[config.mk]
export PLATFORM = asap7
export DESIGN_NAME = z_stage_flat
export DESIGN_NICKNAME = d
export VERILOG_FILES = /design/src/rtl/z_stage_pkg.sv /design/src/rtl/z_stage_if.sv /design/src/rtl/z_fifo.sv /design/src/rtl/z_stage.sv /design/src/flat_wrapper.sv
export SDC_FILE = /design/constraint.sdc
export NUM_CORES = 1
export LEC_CHECK = 0
export ABC_AREA = 0
export BUFFER_PORTS_ARGS = -buffer_cell BUFx2_ASAP7_75t_R
export CORE_MARGIN = 1
export CORE_UTILIZATION = 47
export CORNER = BC
export DETAILED_ROUTE_END_ITERATION = 12
export GPL_TIMING_DRIVEN = 0
export HOLD_SLACK_MARGIN = 15.0
export PLACE_DENSITY = 0.73
export SLEW_MARGIN = 20
export SYNTH_ARGS = -nofsm -noshare
export SYNTH_HDL_FRONTEND = slang
export SYNTH_HIERARCHICAL = 1
export SYNTH_MINIMUM_KEEP_SIZE = 0
export SYNTH_SLANG_ARGS = --single-unit
export TNS_END_PERCENT = 10
[constraint.sdc]
# times in ps, capacitances in fF
create_clock -name clock -period 418 [get_ports clock]
set_input_delay 41.8 -clock clock [delete_from_list [all_inputs] [get_ports clock]]
set_output_delay 41.8 -clock clock [all_outputs]
set_load 5 [all_outputs]
[src/rtl/z_stage_pkg.sv]
// rtl/z_stage_pkg.sv - Opcode constants, drain FSM encoding, buffer entry type and beat-count helper
package z_stage_pkg;

  localparam logic [3:0] OP_SUB  = 4'b0001;
  localparam logic [3:0] OP_MUL  = 4'b0010;
  localparam logic [3:0] OP_DIV  = 4'b0011;
  localparam logic [3:0] OP_AND  = 4'b0100;
  localparam logic [3:0] OP_OR   = 4'b0101;
  localparam logic [3:0] OP_XOR  = 4'b0110;
  localparam logic [3:0] OP_SLL  = 4'b1010;
  localparam logic [3:0] OP_SRL  = 4'b1011;
  localparam logic [3:0] OP_SHRA = 4'b1100;
  localparam logic [3:0] OP_ADD  = 4'b1101;

  typedef enum logic [1:0] {
    ST_IDLE    = 2'd0,
    ST_EMIT_LO = 2'd1,
    ST_EMIT_HI = 2'd2
  } z_state_e;

  typedef struct packed {
    logic [3:0]  op;
    logic [31:0] z_high;
    logic [31:0] z_low;
  } z_entry_t;

  // MUL and DIV carry a meaningful high word; everything else, including unknown codes, is one beat.
  function automatic logic is_two_beat(input logic [3:0] op);
    return (op == OP_MUL) || (op == OP_DIV);
  endfunction

endpackage

[src/rtl/z_stage_if.sv]
// rtl/z_stage_if.sv - Result-in / write-back-out handshake bundle for z_stage
interface z_stage_if;

  logic        in_valid;
  logic        in_ready;
  logic [3:0]  op_code;
  logic [31:0] z_low;
  logic [31:0] z_high;

  logic        out_valid;
  logic        out_ready;
  logic [31:0] out_data;
  logic        out_hi;
  logic        flag_zero;
  logic        flag_neg;
  logic        busy;

  modport master (
    output in_valid, op_code, z_low, z_high, out_ready,
    input  in_ready, out_valid, out_data, out_hi, flag_zero, flag_neg, busy
  );

  modport slave (
    input  in_valid, op_code, z_low, z_high, out_ready,
    output in_ready, out_valid, out_data, out_hi, flag_zero, flag_neg, busy
  );

endinterface

[src/rtl/z_fifo.sv]
// rtl/z_fifo.sv - DEPTH-entry result buffer with occupancy count and full/empty
module z_fifo
  import z_stage_pkg::*;
#(
  parameter int  DEPTH = 2,
  localparam int AW    = $clog2(DEPTH),
  localparam int CW    = $clog2(DEPTH) + 1
) (
  input  logic          clock,
  input  logic          clear,
  input  logic          push_i,
  input  z_entry_t      wr_data_i,
  input  logic          pop_i,
  output z_entry_t      rd_data_o,
  output logic [CW-1:0] count_o,
  output logic          full_o,
  output logic          empty_o
);

  z_entry_t      mem_q [DEPTH];
  logic [AW-1:0] wr_ptr_q, wr_ptr_d;
  logic [AW-1:0] rd_ptr_q, rd_ptr_d;
  logic [CW-1:0] count_q, count_d;
  logic          push_ok, pop_ok;

  assign full_o    = (count_q == CW'(DEPTH));
  assign empty_o   = (count_q == '0);
  assign count_o   = count_q;
  assign rd_data_o = mem_q[rd_ptr_q];
  assign push_ok   = push_i && !full_o;
  assign pop_ok    = pop_i && !empty_o;

  // Next pointers and count; DEPTH is a power of two so pointers wrap by natural overflow.
  always_comb begin
    wr_ptr_d = wr_ptr_q;
    rd_ptr_d = rd_ptr_q;
    count_d  = count_q;
    if (push_ok) wr_ptr_d = wr_ptr_q + AW'(1);
    if (pop_ok)  rd_ptr_d = rd_ptr_q + AW'(1);
    case ({push_ok, pop_ok})
      2'b10:   count_d = count_q + CW'(1);
      2'b01:   count_d = count_q - CW'(1);
      default: count_d = count_q;
    endcase
  end

  // Pointer and occupancy registers.
  always_ff @(posedge clock) begin
    if (!clear) begin
      wr_ptr_q <= '0;
      rd_ptr_q <= '0;
      count_q  <= '0;
    end else begin
      wr_ptr_q <= wr_ptr_d;
      rd_ptr_q <= rd_ptr_d;
      count_q  <= count_d;
    end
  end

  // Entry storage; contents need no reset because count gates every read.
  always_ff @(posedge clock) begin
    if (push_ok) mem_q[wr_ptr_q] <= wr_data_i;
  end

endmodule

[src/rtl/z_stage.sv]
// rtl/z_stage.sv - ALU result write-back stage; Z_STAGE_FLAGS_EN enables zero/negative flags
module z_stage
  import z_stage_pkg::*;
#(
  parameter int DEPTH = 2
) (
  input logic  clock,
  input logic  clear,
  z_stage_if.slave zif
);

  localparam int CW = $clog2(DEPTH) + 1;

  z_state_e      state_q, state_d;
  z_entry_t      wr_entry, head;
  logic [CW-1:0] count;
  logic          full, empty, push, pop, more;
  logic          out_valid, out_hi;
  logic [31:0]   out_data;

  assign wr_entry = {zif.op_code, zif.z_high, zif.z_low};
  assign push     = zif.in_valid && !full;
  // After popping the head, another entry is available if one was already queued or arrives now.
  assign more     = (count > CW'(1)) || push;

  z_fifo #(.DEPTH(DEPTH)) u_fifo (
    .clock     (clock),
    .clear     (clear),
    .push_i    (push),
    .wr_data_i (wr_entry),
    .pop_i     (pop),
    .rd_data_o (head),
    .count_o   (count),
    .full_o    (full),
    .empty_o   (empty)
  );

  // Drain FSM state register.
  always_ff @(posedge clock) begin
    if (!clear) state_q <= ST_IDLE;
    else        state_q <= state_d;
  end

  // Drain FSM next state, head pop and beat presentation.
  always_comb begin
    state_d   = state_q;
    pop       = 1'b0;
    out_valid = 1'b0;
    out_hi    = 1'b0;
    out_data  = '0;
    case (state_q)
      ST_IDLE: begin
        if (!empty) state_d = ST_EMIT_LO;
      end
      ST_EMIT_LO: begin
        out_valid = 1'b1;
        out_data  = head.z_low;
        if (zif.out_ready) begin
          if (is_two_beat(head.op)) begin
            state_d = ST_EMIT_HI;
          end else begin
            pop     = 1'b1;
            state_d = more ? ST_EMIT_LO : ST_IDLE;
          end
        end
      end
      ST_EMIT_HI: begin
        out_valid = 1'b1;
        out_hi    = 1'b1;
        out_data  = head.z_high;
        if (zif.out_ready) begin
          pop     = 1'b1;
          state_d = more ? ST_EMIT_LO : ST_IDLE;
        end
      end
      default: state_d = ST_IDLE;
    endcase
  end

  assign zif.in_ready  = !full;
  assign zif.out_valid = out_valid;
  assign zif.out_hi    = out_hi;
  assign zif.out_data  = out_data;
  assign zif.busy      = (count != '0) || (state_q != ST_IDLE);

`ifdef Z_STAGE_FLAGS_EN
  logic head_mul;
  assign head_mul      = (head.op == OP_MUL);
  // MUL flags describe the full 64-bit product; all other results use the low word only.
  assign zif.flag_zero = out_valid && (head_mul ? ((head.z_high == '0) && (head.z_low == '0))
                                                : (head.z_low == '0));
  assign zif.flag_neg  = out_valid && (head_mul ? head.z_high[31] : head.z_low[31]);
`else
  assign zif.flag_zero = 1'b0;
  assign zif.flag_neg  = 1'b0;
`endif

endmodule
[src/flat_wrapper.sv]
// flat-port wrapper written by rule: the top's interface ports become plain ports
module z_stage_flat import z_stage_pkg::*;
#(
  parameter int DEPTH = 2
)
  (clock, clear, zif_in_valid, zif_op_code, zif_z_low, zif_z_high, zif_out_ready, zif_in_ready, zif_out_valid, zif_out_data, zif_out_hi, zif_flag_zero, zif_flag_neg, zif_busy);
  z_stage_if zif_i ();
  input logic clock;
  input logic clear;
  input wire logic [$bits(zif_i.in_valid)-1:0] zif_in_valid;
  input wire logic [$bits(zif_i.op_code)-1:0] zif_op_code;
  input wire logic [$bits(zif_i.z_low)-1:0] zif_z_low;
  input wire logic [$bits(zif_i.z_high)-1:0] zif_z_high;
  input wire logic [$bits(zif_i.out_ready)-1:0] zif_out_ready;
  output wire logic [$bits(zif_i.in_ready)-1:0] zif_in_ready;
  output wire logic [$bits(zif_i.out_valid)-1:0] zif_out_valid;
  output wire logic [$bits(zif_i.out_data)-1:0] zif_out_data;
  output wire logic [$bits(zif_i.out_hi)-1:0] zif_out_hi;
  output wire logic [$bits(zif_i.flag_zero)-1:0] zif_flag_zero;
  output wire logic [$bits(zif_i.flag_neg)-1:0] zif_flag_neg;
  output wire logic [$bits(zif_i.busy)-1:0] zif_busy;
  assign zif_i.in_valid = zif_in_valid;
  assign zif_i.op_code = zif_op_code;
  assign zif_i.z_low = zif_z_low;
  assign zif_i.z_high = zif_z_high;
  assign zif_i.out_ready = zif_out_ready;
  assign zif_in_ready = zif_i.in_ready;
  assign zif_out_valid = zif_i.out_valid;
  assign zif_out_data = zif_i.out_data;
  assign zif_out_hi = zif_i.out_hi;
  assign zif_flag_zero = zif_i.flag_zero;
  assign zif_flag_neg = zif_i.flag_neg;
  assign zif_busy = zif_i.busy;
  z_stage #(.DEPTH(DEPTH)) u_core (.clock(clock), .clear(clear), .zif(zif_i));
endmodule
== Yosys cells after proc, flatten, opt, wreduce, memory -nomap -nowiden ==
Memory sizes are Yosys's and may differ from the RTL's. A register that Yosys moved wholly into a read port is not among the register bits.
Cells that the tools add are included.
Storage, ports and cells
  register bits after elaboration: 6
  bits in writable memories: 136
  input bits: 72
  output and inout bits: 38
  logic and storage cells: 53
  memories kept: 1
Cells by class
  $add $sub $neg: 4
  magnitude comparators: 1
  equality and inequality tests: 10
  muxes and demuxes: 18
  reduce and logical (&&, ||, !) cells: 15
Memories
  u_core.u_fifo.mem_q: depth 2, bits a word 68, rd ports 1, clocked after Yosys merged registers in 1, write ports 1, line z_fifo.sv:20  | z_entry_t mem_q [DEPTH];
Operators by type and width (number)
  case mux 32 bit (2 select lines): 1
  two-way mux 1 bit: 10
  equality test 4 x 2 -> 1 bit (second input constant): 2
  two-way mux 2 bit: 4
  equality test 2 bit (second input constant): 3
  != test 2 bit (second input constant): 3
  case mux 2 bit (3 select lines): 1
  nonzero test 2 bit: 3
  equality test 2 x 1 -> 1 bit (second input constant): 2
  logical NOT 2 bit: 2
  case mux 2 bit (2 select lines): 1
  logical AND 1 bit: 3
  logical OR 1 bit: 3
  AND reduction 3 bit: 1
  adder 1 bit (second input constant): 2
  adder 2 x 1 -> 2 bit (second input constant): 1
  greater-than comparator 2 x 1 -> 1 bit (second input constant): 1
  logical NOT 1 bit: 2
  case mux 1 bit (2 select lines): 1
  OR reduction 2 bit: 1
  subtractor 2 x 1 -> 2 bit (second input constant): 1

== Depth between registers and ports, before layout ==
Gate-level depths: netlist (run 1).
  depth after elaboration: 8
  mapped depth: 12
  gate-level depth less buffers: 10

== Modules after synthesis ==
Netlist (run 1), hierarchy kept.
By module, submodules not included
  z_fifo: times used 1, cells each 688, area each 87.684 sq um, seq. area each 41.116 sq um
  z_stage: times used 1, cells each 67, area each 7.669 sq um, seq. area each 0.583 sq um

== Worst setup path before layout (run 1) ==
No wires, ideal clock.
  kind: register -> register
  start point: register (tool-made name)
  end point: register (tool-made name)
  library setup time: 15.0 ps
  arrival time: 236.4 ps
  required time: 403.0 ps
  setup slack: 166.6 ps
  cell stages (with the launch flop): 13
  buffers on the path: 2
  path through: DFFHQNx1 -> BUFx2 -> BUFx2 -> NAND2x1 -> OA21x2 -> INVx1 -> OR3x1 -> AO21x1 -> AND2x2 -> INVx1 -> OR2x2 -> XOR2x2 -> AND2x2

==> key figures, run 1 <==
STA
  • Setup TNS Final: 0 ps
  • Final worst path period share: 69.33%
  • Final Hold Viols: 0
  • Fmax: 3.450 GHz
  • Min Clock Period, post-route: around 290 ps
  • Max-slew headroom: 84.61%
  • Worst slew pin tran: 49.25 ps
  • Max Slew Vio Count: 0
  • Final Setup Violations: 0
  • WHS: 16.62 ps
  • RSZ-0062 raised after global routing: no
  • Setup Skew: 3.429 ps

Hold path
  • Min-Delay Path Class: in -> reg

Global routing
  • GR Util M4: 2.928%
  • GR Layer Usage M2: 21.84%
  • Top Usage Layer GRT: M2
  • Vias in the first global route: 6819
  • Total gr overflow: 0
  • Global-route usage over all layers: 9.646%
  • GRT M3 Usage: 19.66%
  • Largest net degree at the start of global routing: 17
  • First-pass GRT wire length: between 3000 and 4000 um

Detailed routing
  • Total wire length: approximately 2000 um
  • Avg Vias per Cell: between 6 and 7
  • Antenna-violating nets left: 0
  • Residual DRC count: 0
  • Wire per inst: roughly 1.8 um
  • Vias post-DR: about 7200
  • DR pass1 iterations: 3
  • Iteration-0 DRC count of the detailed router: slightly below 90

Power and ir drop
  • Total leakage power: 73.28 nW
  • Final Power: 2.405 mW
  • P per Cell Area: 19620 nW/um2
  • Worst vdd ir: 5.530 mV

Floorplan
  • Die Y: roughly 16 um
  • Row count: 52
  • Die X: 16.16 um
  • Boundary Pins: 110
  • Initial Util: 47.60%
  • Die ar.: between 200 and 300 um2
  • CORE AREA: 197.9 um2

Yosys
  • Synth Area per Inst: 0.1263 um2
  • Synthesis Warnings: 34
  • Post-Synthesis Cells: 746
  • Mapped Area: ~94 um2

CTS
  • Postcts setup bufs: 0
  • Clk slew on worst S/H paths: about 12 ps
  • Worst-Skew Late Latency: 62 ps
  • Clk sinks: 141
  • CTS Buf Count: 17
  • Clk buf depth: 2
  • Clock Tree Root: BUFx4
  • CTS tree: done
  • H-tree lvl count: 4

Job
  • Max-cap violations: 0

Worst setup path
  • Worst EP arrival: 248 ps
  • Crit. End Element: output pin
  • Worst path required time: approximately 380 ps
  • WS Path Type: reg -> out
  • CP max FO: 10
  • Setup crit start kind: register

Finish
  • Nets: 1103
  • Area of the multi-input gates: 44.35 um2
  • Synth-to-Final Area Change: 30.19%
  • Post-Route Utilization: 61.97%
  • FF+latch area: slightly above 40 um2
  • Fillers: 1063
  • Share of cells above drive strength 1: a little over two fifths
  • Final Instance Area: about 120 um2
  • N_diodes: 0

Placement
  • I/O Buffers: around 110
  • Routability cong.: 0.5557
  • Final HPWL DP: 1396 um
  • Placed Area: approximately 100 um2

Outcome
  • Outcome: finished clean
[layout make-up]
| cell class | count | area share (%) |
|---|---|---|
| tie | 2 | 0.07134 |
| buffer | 53 | 4.257 |
| inverter | 78 | 2.818 |
| multi-input combinational | 473 | 36.17 |
| timing repair buffer | 265 | 15.76 |
| clock buffer | 27 | 4.602 |
| clock inverter | 5 | 0.3210 |
| sequential | 141 | 33.53 |
| tap | 104 | 2.473 |
[registers in the layout (all words and copies together) (netlist names), named ones only]
register and cells:
u_core/u_fifo/count_o 2, u_core/u_fifo/mem_q 134, u_core/u_fifo/rd_ptr_q 1, u_core/u_fifo/wr_ptr_q 1
u_core/state_q 2
[cell usage in the layout, fill, tap and decap left out]
master and n:
TIELOx1 2, BUFx12f 2, BUFx3 14, OA211x2 4, BUFx12 2, BUFx4f 4
BUFx4 1, AND3x1 2, AO22x1 32, AO31x2 1, OA21x2 73, BUFx10 16
BUFx6f 10, OR3x1 2, INVx5 1, NOR2x1 135, AND2x4 1, INVx3 5
AO32x1 1, INVx1 76, OR4x1 2, XOR2x2 1, INVx2 1, OR2x2 3
AND2x2 10, DFFHQNx1 141, BUFx24 3, NAND2x1 68, BUFx2 293, AO221x1 1
AO21x1 137
[worst max-delay path, stage by stage, from the launching register on]
cell and delay (ps):
DFFHQNx1 34, BUFx2 24, BUFx2 31, BUFx2 30
OA21x2 22, AO22x1 20, BUFx2 20
[report_power, final]
group | total (mW) | internal [mW] | leakage (nW) | switching [mW]
clock | 0.593 | 0.383 | 5.66 | 0.210
combinational | 0.822 | 0.453 | 45.7 | 0.368
sequential | 0.991 | 0.846 | 22.0 | 0.146
[per-stage QoR]
stage	cells	setup WS, ps
2_1_floorplan	747	168.3
5_1_grt	1148	118.7
6_report	1148	128.2
3_3_place_gp	957	152.7
3_5_place_dp	957	151.6
4_1_cts	1127	125.8
[worst paths after layout]
kind	start	to	slack [ps]	cells past startpoint
setup / recovery	register	zif_out_data[0]	128	6
hold / removal	zif_z_low[26]	u_core/u_fifo/mem_q[0][26]$_DFFE_PP_	17	4
setup reg to reg	register	register	155	12
hold reg to reg	u_core/u_fifo/mem_q[0][48]$_DFFE_PP_	u_core/u_fifo/mem_q[0][48]$_DFFE_PP_	49	2
[what timing repair did]
item / in CTS / in global routing
hold buffers: 138 / 21
resized for setup: 0 / 0
endpoints found under the hold margin: 141 / 37
[routing by layer]
layer | part of all wire, % | wire length [um] | up-vias
M7 | 0 | 0 | -
M6 | 0 | 0 | 0
M5 | 3.0 | 62 | 0
M4 | 8.9 | 181 | 66
M3 | 49 | 988 | 396
M2 | 39 | 801 | 3802
M1 | - | - | 2983
Power figures use the tool's default switching activity.
==> inputs of run 2 (changes only) <==
==> constraint.sdc (replaced) <==
# times in ps, capacitances in fF
create_clock -name clock -period 300 [get_ports clock]
set_input_delay 30 -clock clock [delete_from_list [all_inputs] [get_ports clock]]
set_output_delay 30 -clock clock [all_outputs]
set_load 5 [all_outputs]
==> run 2 against run 1 <==
Largest cell class unchanged. Cell area grew 7.4%. Combinational power grew 58%. Total power grew 46%. Die area is the same. Critical endpoint is now zif_out_data[27]. Setup slack lost 110 ps. Critical path type unchanged. Clock skew shrank 0.24 ps. Register-to-register slack lost 120 ps.
==> key figures, run 2 (synthesis results as in run 1) <==
Detailed routing
  • Residual DRC count: 0 (unchanged)
  • Total wire length: 2226 um (+9.5%)
  • Avg Vias per Cell: 6.166 (-2.3%)
  • DR WL M3: 1129 um (+14%)
  • Wire per inst: 1.750 um (-1.2%)
  • M2 Routed Length: 863 um (+7.7%)
  • Routed M4 length: 168 um (-7.2%)
  • Iteration-0 DRC count of the detailed router: 85 (-4.5%)
  • Antenna-violating nets left: 0 (unchanged)
  • DR pass1 iterations: 4 (+1)
  • Uppermost layer routed: M5
  • Vias post-DR: 7843 (+8.2%)

Global routing
  • Largest net degree at the start of global routing: 17 (unchanged)
  • Total gr overflow: 0 (unchanged)
  • First-pass GRT wire length: 3403 um (+5.4%)
  • Global-route usage over all layers: 10.17% (+0.53 points)
  • Vias in the first global route: 7226 (+6.0%)

Worst setup path
  • Worst path required time: 270 ps (-106 ps)
  • Setup crit start kind: register
  • Worst R2R Path Depth: 12 (unchanged)
  • Crit path to: zif_out_data[27]
  • WS Path Type: reg -> out
  • Worst EP arrival: 250 ps (+2 ps)
  • Register-to-Register Setup Slack: 38 ps (-118 ps)
  • Worst path slowest cell: DFFHQNx1
  • Crit-path max cell delay: 34 ps (about the same)
  • CP cell instances: BUFx2 -> BUFx2 -> BUFx2 -> OA21x2 -> AO22x1 -> BUFx2
  • CP max FO: 10 (unchanged)
  • Most used cell, CP: BUFx2
  • Crit. End Element: output pin

CTS
  • Clk buf depth: 2 (unchanged)
  • PostCTS Resize Cnt: 0 (unchanged)
  • CTS tree: done
  • Worst-Skew Late Latency: 61 ps (about the same)
  • Clk slew on worst S/H paths: 12 ps (about the same)
  • Clk sinks: 141 (unchanged)
  • H-tree lvl count: 4 (unchanged)
  • CTS Buf Count: 17 (unchanged)
  • Clock Tree Root: BUFx4

Finish
  • Post-Route Utilization: 66.53% (+4.6 points)
  • Share of cells above drive strength 1: 48.72% (+6.1 points)
  • Nets: 1227 (+11%)
  • Max reg flops: 134 (unchanged)
  • Largest register by flop count: u_core/u_fifo/mem_q
  • N_diodes: 0 (unchanged)
  • Most common cell after layout, fill and taps aside: BUFx2
  • Synth-to-Final Area Change: 39.78%
  • Most frequent cells in the layout: BUFx2, DFFHQNx1, AO21x1

STA
  • Final Hold Viols: 0 (unchanged)
  • Final setup margin: 20.43 ps (-107.8 ps)
  • Setup Skew: 3.193 ps (-0.2362 ps)
  • Final worst path period share: 93.19%
  • Worst slew pin tran: 49.22 ps (-0.03638 ps)
  • Max Slew Vio Count: 0 (unchanged)
  • Fmax: roughly 3.6 GHz
  • Min Clock Period, post-route: 279.6 ps
  • RSZ-0062 raised after global routing: no
  • Final Setup Violations: 0 (unchanged)
  • Max-slew headroom: 84.62% (about the same)
  • Setup TNS Final: 0 ps (unchanged)
  • WHS: 17.35 ps (+0.7268 ps)

Power and ir drop
  • Worst vdd ir: 7.889 mV (+43%)
  • NetSw: 1.055 mW (+46%)
  • Combinational Power Share: 37.1% (+2.9 points)
  • Internal Power: 2.457 mW (+46%)
  • P per Cell Area: 26670 nW/um2 (+36%)
  • Clock network power share: 23.6% (-1.0 points)
  • Total leakage power: 78.56 nW (+7.2%)
  • Net Sw Frac: 30.05% (-0.035 points)
  • Sequential Power Share: 39.4% (-1.8 points)

Placement
  • I/O Buffers: 106 (unchanged)
  • Routability cong.: 0.5557 (unchanged)
  • Final HPWL DP: 1396 um (unchanged)
  • Worst slack at placement: 33.64 ps (-118.0 ps)

Outcome
  • Outcome: finished clean

Job
  • Max-cap violations: 0 (unchanged)

Floorplan
  • Row count: 52 (unchanged)
  • Die ar.: 261.0 um2 (unchanged)
  • CORE AREA: 197.9 um2 (unchanged)
  • Die Y: 16.16 um (unchanged)
  • Initial Util: 47.60% (unchanged)
  • Die X: 16.16 um (unchanged)
  • Boundary Pins: 110 (unchanged)

Hold path
  • Min-Delay Path Class: in -> reg
  • Hold_sp: zif_z_high[0]
==> run 2: changes by cell type in the layout (fill, tap and decap cells not counted), sizes merged <==
cell  previous run  this run
BUF            345       469
==> run 2: layout make-up <==
| cell class | instances | area (um2) |
|---|---|---|
| fillers | 991 | 66.22 |
| multi-input cells | 473 | 44.35 |
| flip-flops and latches | 141 | 41.12 |
| repair buffers | 389 | 28.36 |
| clock buffers | 27 | 5.642 |
| plain buffers | 53 | 5.220 |
| inverters | 78 | 3.455 |
| well taps | 104 | 3.033 |
| clock inverters | 5 | 0.3937 |
| tie cells | 2 | 0.08748 |
==> run 2: how the worst min path moves through the flow <==
stage,end,slack [ps],cells past startpoint
floorplan,u_core/state_q[1]$_SDFFE_PN0P_,30,1
global route,u_core/u_fifo/mem_q[1][38]$_DFFE_PP_,15,5
finish,u_core/u_fifo/mem_q[0][32]$_DFFE_PP_,17,5
global placement,u_core/u_fifo/mem_q[1][28]$_DFFE_PP_,47,2
CTS,u_core/u_fifo/mem_q[1][17]$_DFFE_PP_,-17,2
detailed placement,u_core/u_fifo/mem_q[0][28]$_DFFE_PP_,47,2
==> run 2: power by group through the flow <==
stage / combinational (mW) / clock (mW) / sequential [mW]
2_1_floorplan: 0.943 / 0 / 1.39
3_3_place_gp: 1.09 / 0 / 1.40
3_5_place_dp: 1.10 / 0 / 1.40
4_1_cts: 1.24 / 0.827 / 1.38
5_1_grt: 1.36 / 0.850 / 1.40
6_report: 1.30 / 0.828 / 1.38
==> run 2: stage by stage <==
step | cell area, um2 | power (mW) | instances
final | 131.7 | 3.512 | 1272
after global routing | 131.7 | 3.607 | 1272
after CTS | 125.5 | 3.449 | 1188
after detailed placement | 105.0 | 2.497 | 957
after global placement | 105.0 | 2.491 | 957
after floorplan | 94.23 | 2.330 | 747
==> run 2: worst max-delay path, delay by kind of cell (launching register included) <==
family          cells  cell delay (ps)
buf+inv             4              105
compound gates      2               42
flops               1               34
==> run 2: timing repair <==
item,in CTS,in global routing
setup buffers,0,0
hold buffers,199,84
hold endpoints to repair,141,53
==> run 2: routing by layer <==
| layer | track usage, % | vias to the layer above |
|---|---|---|
| M1 | - | 3231 |
| M2 | 22.24 | 4157 |
| M3 | 21.49 | 386 |
| M4 | 3.063 | 69 |
| M5 | 2.513 | 0 |
| M6 | 0 | 0 |
| M7 | 0 | - |
==> inputs of run 3 (changes only) <==
--- a/config.mk
+++ b/config.mk
@@ -7,13 +7,13 @@
 export LEC_CHECK = 0
 export ABC_AREA = 0
 export BUFFER_PORTS_ARGS = -buffer_cell BUFx2_ASAP7_75t_R
+export CORE_ASPECT_RATIO = 1.1
 export CORE_MARGIN = 1
 export CORE_UTILIZATION = 47
 export CORNER = BC
 export DETAILED_ROUTE_END_ITERATION = 12
-export GPL_TIMING_DRIVEN = 0
 export HOLD_SLACK_MARGIN = 15.0
-export PLACE_DENSITY = 0.73
+export PLACE_DENSITY_LB_ADDON = 0.25
 export SLEW_MARGIN = 20
 export SYNTH_ARGS = -nofsm -noshare
 export SYNTH_HDL_FRONTEND = slang
==> run 3 against run 2 <==
Via count is 6.4% lower. Highest routed layer unchanged. Non-clock buffer count fell by 50. Total power rose by 1.4%. Die area is essentially flat. Fmax shrank 5.4%. Count of clock-buffer cells in the layout rose by 2. Critical path type unchanged. Utilization shrank 1.1 points. Sequential share of layout area rose by 0.83 points. Global-route usage decreased by 1.4 points. Register-to-register slack worse by 28 ps. Sequential power hardly changed.
==> key figures, run 3 (synthesis results as in run 1) <==
Worst setup path
  • Register-to-Register Setup Slack: 9 ps (-28 ps)
  • Worst path required time: 270 ps (about the same)
  • WS Path Type: reg -> out
  • Crit. End Element: output pin
  • Worst path slowest cell: DFFHQNx3
  • Crit-path max cell delay: 51 ps (+17 ps)
  • R2R Path End: u_core/u_fifo/mem_q[0][33]$_DFFE_PP_
  • Delay-heaviest family, CP: flip-flops
  • CP cell instances: BUFx6f -> NAND2x1 -> OA21x2 -> AO22x1 -> BUFx2
  • Worst R2R Path Depth: 9 (-3)
  • Buf+Inv Stages, Crit Path: 2 (-2)
  • Worst EP arrival: 266 ps (+16 ps)
  • CP max FO: 68 (+58)
  • Worst r2r src: u_core/u_fifo/count_o[1]$_SDFFE_PN0P_
  • Setup crit start kind: register

Floorplan
  • CORE AREA: 196.0 um2 (-0.93%)
  • Row count: 54 (+3.8%)
  • Boundary Pins: 110 (unchanged)
  • Die Y: 16.85 um (+4.3%)
  • Die ar.: 261.1 um2 (about the same)
  • Initial Util: 48.04% (+0.45 points)
  • Die X: 15.50 um (-4.1%)

CTS
  • Worst-Skew Late Latency: 61 ps (about the same)
  • H-tree lvl count: 4 (unchanged)
  • Clk sinks: 141 (unchanged)
  • Clk slew on worst S/H paths: 12 ps (about the same)
  • CTS Buf Count: 17 (unchanged)
  • CTS tree: done
  • Clock Tree Root: BUFx4
  • Clk buf depth: 2 (unchanged)

Finish
  • Synth-to-Final Area Change: 36.25%
  • Post-Route Utilization: 65.46% (-1.1 points)
  • Final Instance Area: 128.3 um2 (-2.5%)
  • Most frequent cells in the layout: BUFx2, DFFHQNx1, AO21x1
  • Fillers: 951 (-4.0%)
  • Share of cells above drive strength 1: 46.46% (-2.3 points)
  • Max reg flops: 134 (unchanged)
  • Most common cell after layout, fill and taps aside: BUFx2
  • Largest register by flop count: u_core/u_fifo/mem_q
  • Nets: 1177 (-4.1%)
  • N_diodes: 0 (unchanged)

Placement
  • Placed Area: 101.5 um2 (-3.4%)
  • Worst slack at placement: 50.37 ps (+16.73 ps)
  • Final HPWL DP: 1155 um (-17%)
  • Routability cong.: 0.5513 (-0.79%)
  • I/O Buffers: 106 (unchanged)

Detailed routing
  • Iteration-0 DRC count of the detailed router: 86 (+1.2%)
  • Total wire length: 1906 um (-14%)
  • Vias post-DR: 7338 (-6.4%)
  • Avg Vias per Cell: 5.990 (-2.8%)
  • Residual DRC count: 0 (unchanged)
  • Antenna-violating nets left: 0 (unchanged)
  • DR pass1 iterations: 4 (unchanged)
  • Wire per inst: 1.556 um (-11%)

Power and ir drop
  • Worst vdd ir: 6.386 mV (-19%)
  • Total leakage power: 75.68 nW (-3.7%)
  • Net Sw Frac: 28.99% (-1.1 points)
  • P per Cell Area: 27760 nW/um2 (+4.1%)
  • Sequential Power Share: 38.9% (-0.5 points)
  • NetSw: 1.033 mW (-2.1%)
  • Clock network power share: 25.8% (+2.2 points)
  • Internal Power: 2.530 mW (+3.0%)
  • Combinational Power Share: 35.3% (-1.8 points)

STA
  • WHS: 18.71 ps (+1.356 ps)
  • Max Slew Vio Count: 0 (unchanged)
  • Setup TNS Final: 0 ps (unchanged)
  • Min Clock Period, post-route: 295.7 ps (+16.10 ps)
  • Max-slew headroom: 49.81% (-35 points)
  • Setup Skew: 3.033 ps (-0.1597 ps)
  • Final worst path period share: 98.55% (+5.4 points)
  • RSZ-0062 raised after global routing: no
  • Final Setup Violations: 0 (unchanged)
  • Final Hold Viols: 0 (unchanged)
  • Final setup margin: 4.336 ps (-16.10 ps)
  • Worst slew pin tran: 160.6 ps (+111.4 ps)
  • Fmax: 3.382 GHz (-5.4%)

Global routing
  • Largest net degree at the start of global routing: 69 (+52)
  • First-pass GRT wire length: 3036 um (-11%)
  • Global-route usage over all layers: 8.788% (-1.4 points)
  • Total gr overflow: 0 (unchanged)
  • Vias in the first global route: 6852 (-5.2%)

Job
  • Max-cap violations: 0 (unchanged)

Hold path
  • Hold Path Stages: 5 (unchanged)
  • Hold_sp: zif_z_low[1]
  • Hold endpoint: u_core/u_fifo/mem_q[1][1]$_DFFE_PP_
  • Min-Delay Path Class: in -> reg

Outcome
  • Outcome: finished clean
run 3: changes by cell type in the layout (fill, tap and decap cells not counted), sizes merged:
cell,before,now
INV,83,80
BUF,469,421
run 3: final cells by class:
| cell class | instances | area (um2) | share of cell area, % |
|---|---|---|---|
| multi-input combinational | 473 | 44.35 | 34.56 |
| sequential | 141 | 41.14 | 32.06 |
| timing repair buffer | 392 | 29.34 | 22.86 |
| clock buffer | 29 | 6.634 | 5.169 |
| inverter | 78 | 3.455 | 2.693 |
| tap | 108 | 3.149 | 2.454 |
| clock inverter | 2 | 0.1750 | 0.1363 |
| tie | 2 | 0.08748 | 0.06817 |
run 3: how the worst max path moves through the flow:
stage               cells after the start                              endpoint  slack, ps                                  start
global route                            5                       zif_out_data[8]          8                               register
CTS                                     5                       zif_out_data[2]         14                               register
floorplan                              12                              register         50                               register
detailed placement                      8  u_core/u_fifo/mem_q[0][62]$_DFFE_PP_         50  u_core/u_fifo/count_o[1]$_SDFFE_PN0P_
finish                                  5                       zif_out_data[7]          4                               register
global placement                        8  u_core/u_fifo/mem_q[0][33]$_DFFE_PP_         52  u_core/u_fifo/count_o[1]$_SDFFE_PN0P_
run 3: through the flow:
step,instances,power [mW]
final,1225,3.563
after CTS,1141,3.502
after global routing,1225,3.663
after detailed placement,919,2.458
after floorplan,747,2.330
after global placement,919,2.439
run 3: power by group through the flow:
stage	clock network, mW	logic [mW]	registers, mW
finish	0.919	1.26	1.39
floorplan	0	0.943	1.39
global placement	0	1.04	1.40
global route	0.951	1.31	1.40
CTS	0.926	1.19	1.39
detailed placement	0	1.05	1.41
run 3: what timing repair did:
item                                    in CTS  in global routing
endpoints found under the setup margin       0                  7
resized for setup                            0                  0
setup buffers                                0                  1
hold buffers                               191                 83
hold endpoints to repair                   141                 48
run 3: layer usage:
layer  routed length [um]  global-route usage, %  share of wire (%)  vias to the layer above
M1                      -                      -                  -                     3130
M2                    713                  18.00                 37                     3819
M5                     68                  2.961                3.6                        0
M3                   1003                  18.81                 53                      311
M4                    121                  2.913                6.3                       78
M6                      0                      0                  0                        0
M7                      0                      0                  0                        -
run 3: worst register-to-register path: cells and delay by family (launching register included):
family | cells | stage delay [ps]
and+or+nand+nor | 3 | 99
DFF | 1 | 47
buffers and inverters | 4 | 76
AOI/OAI and AO/OA | 2 | 61
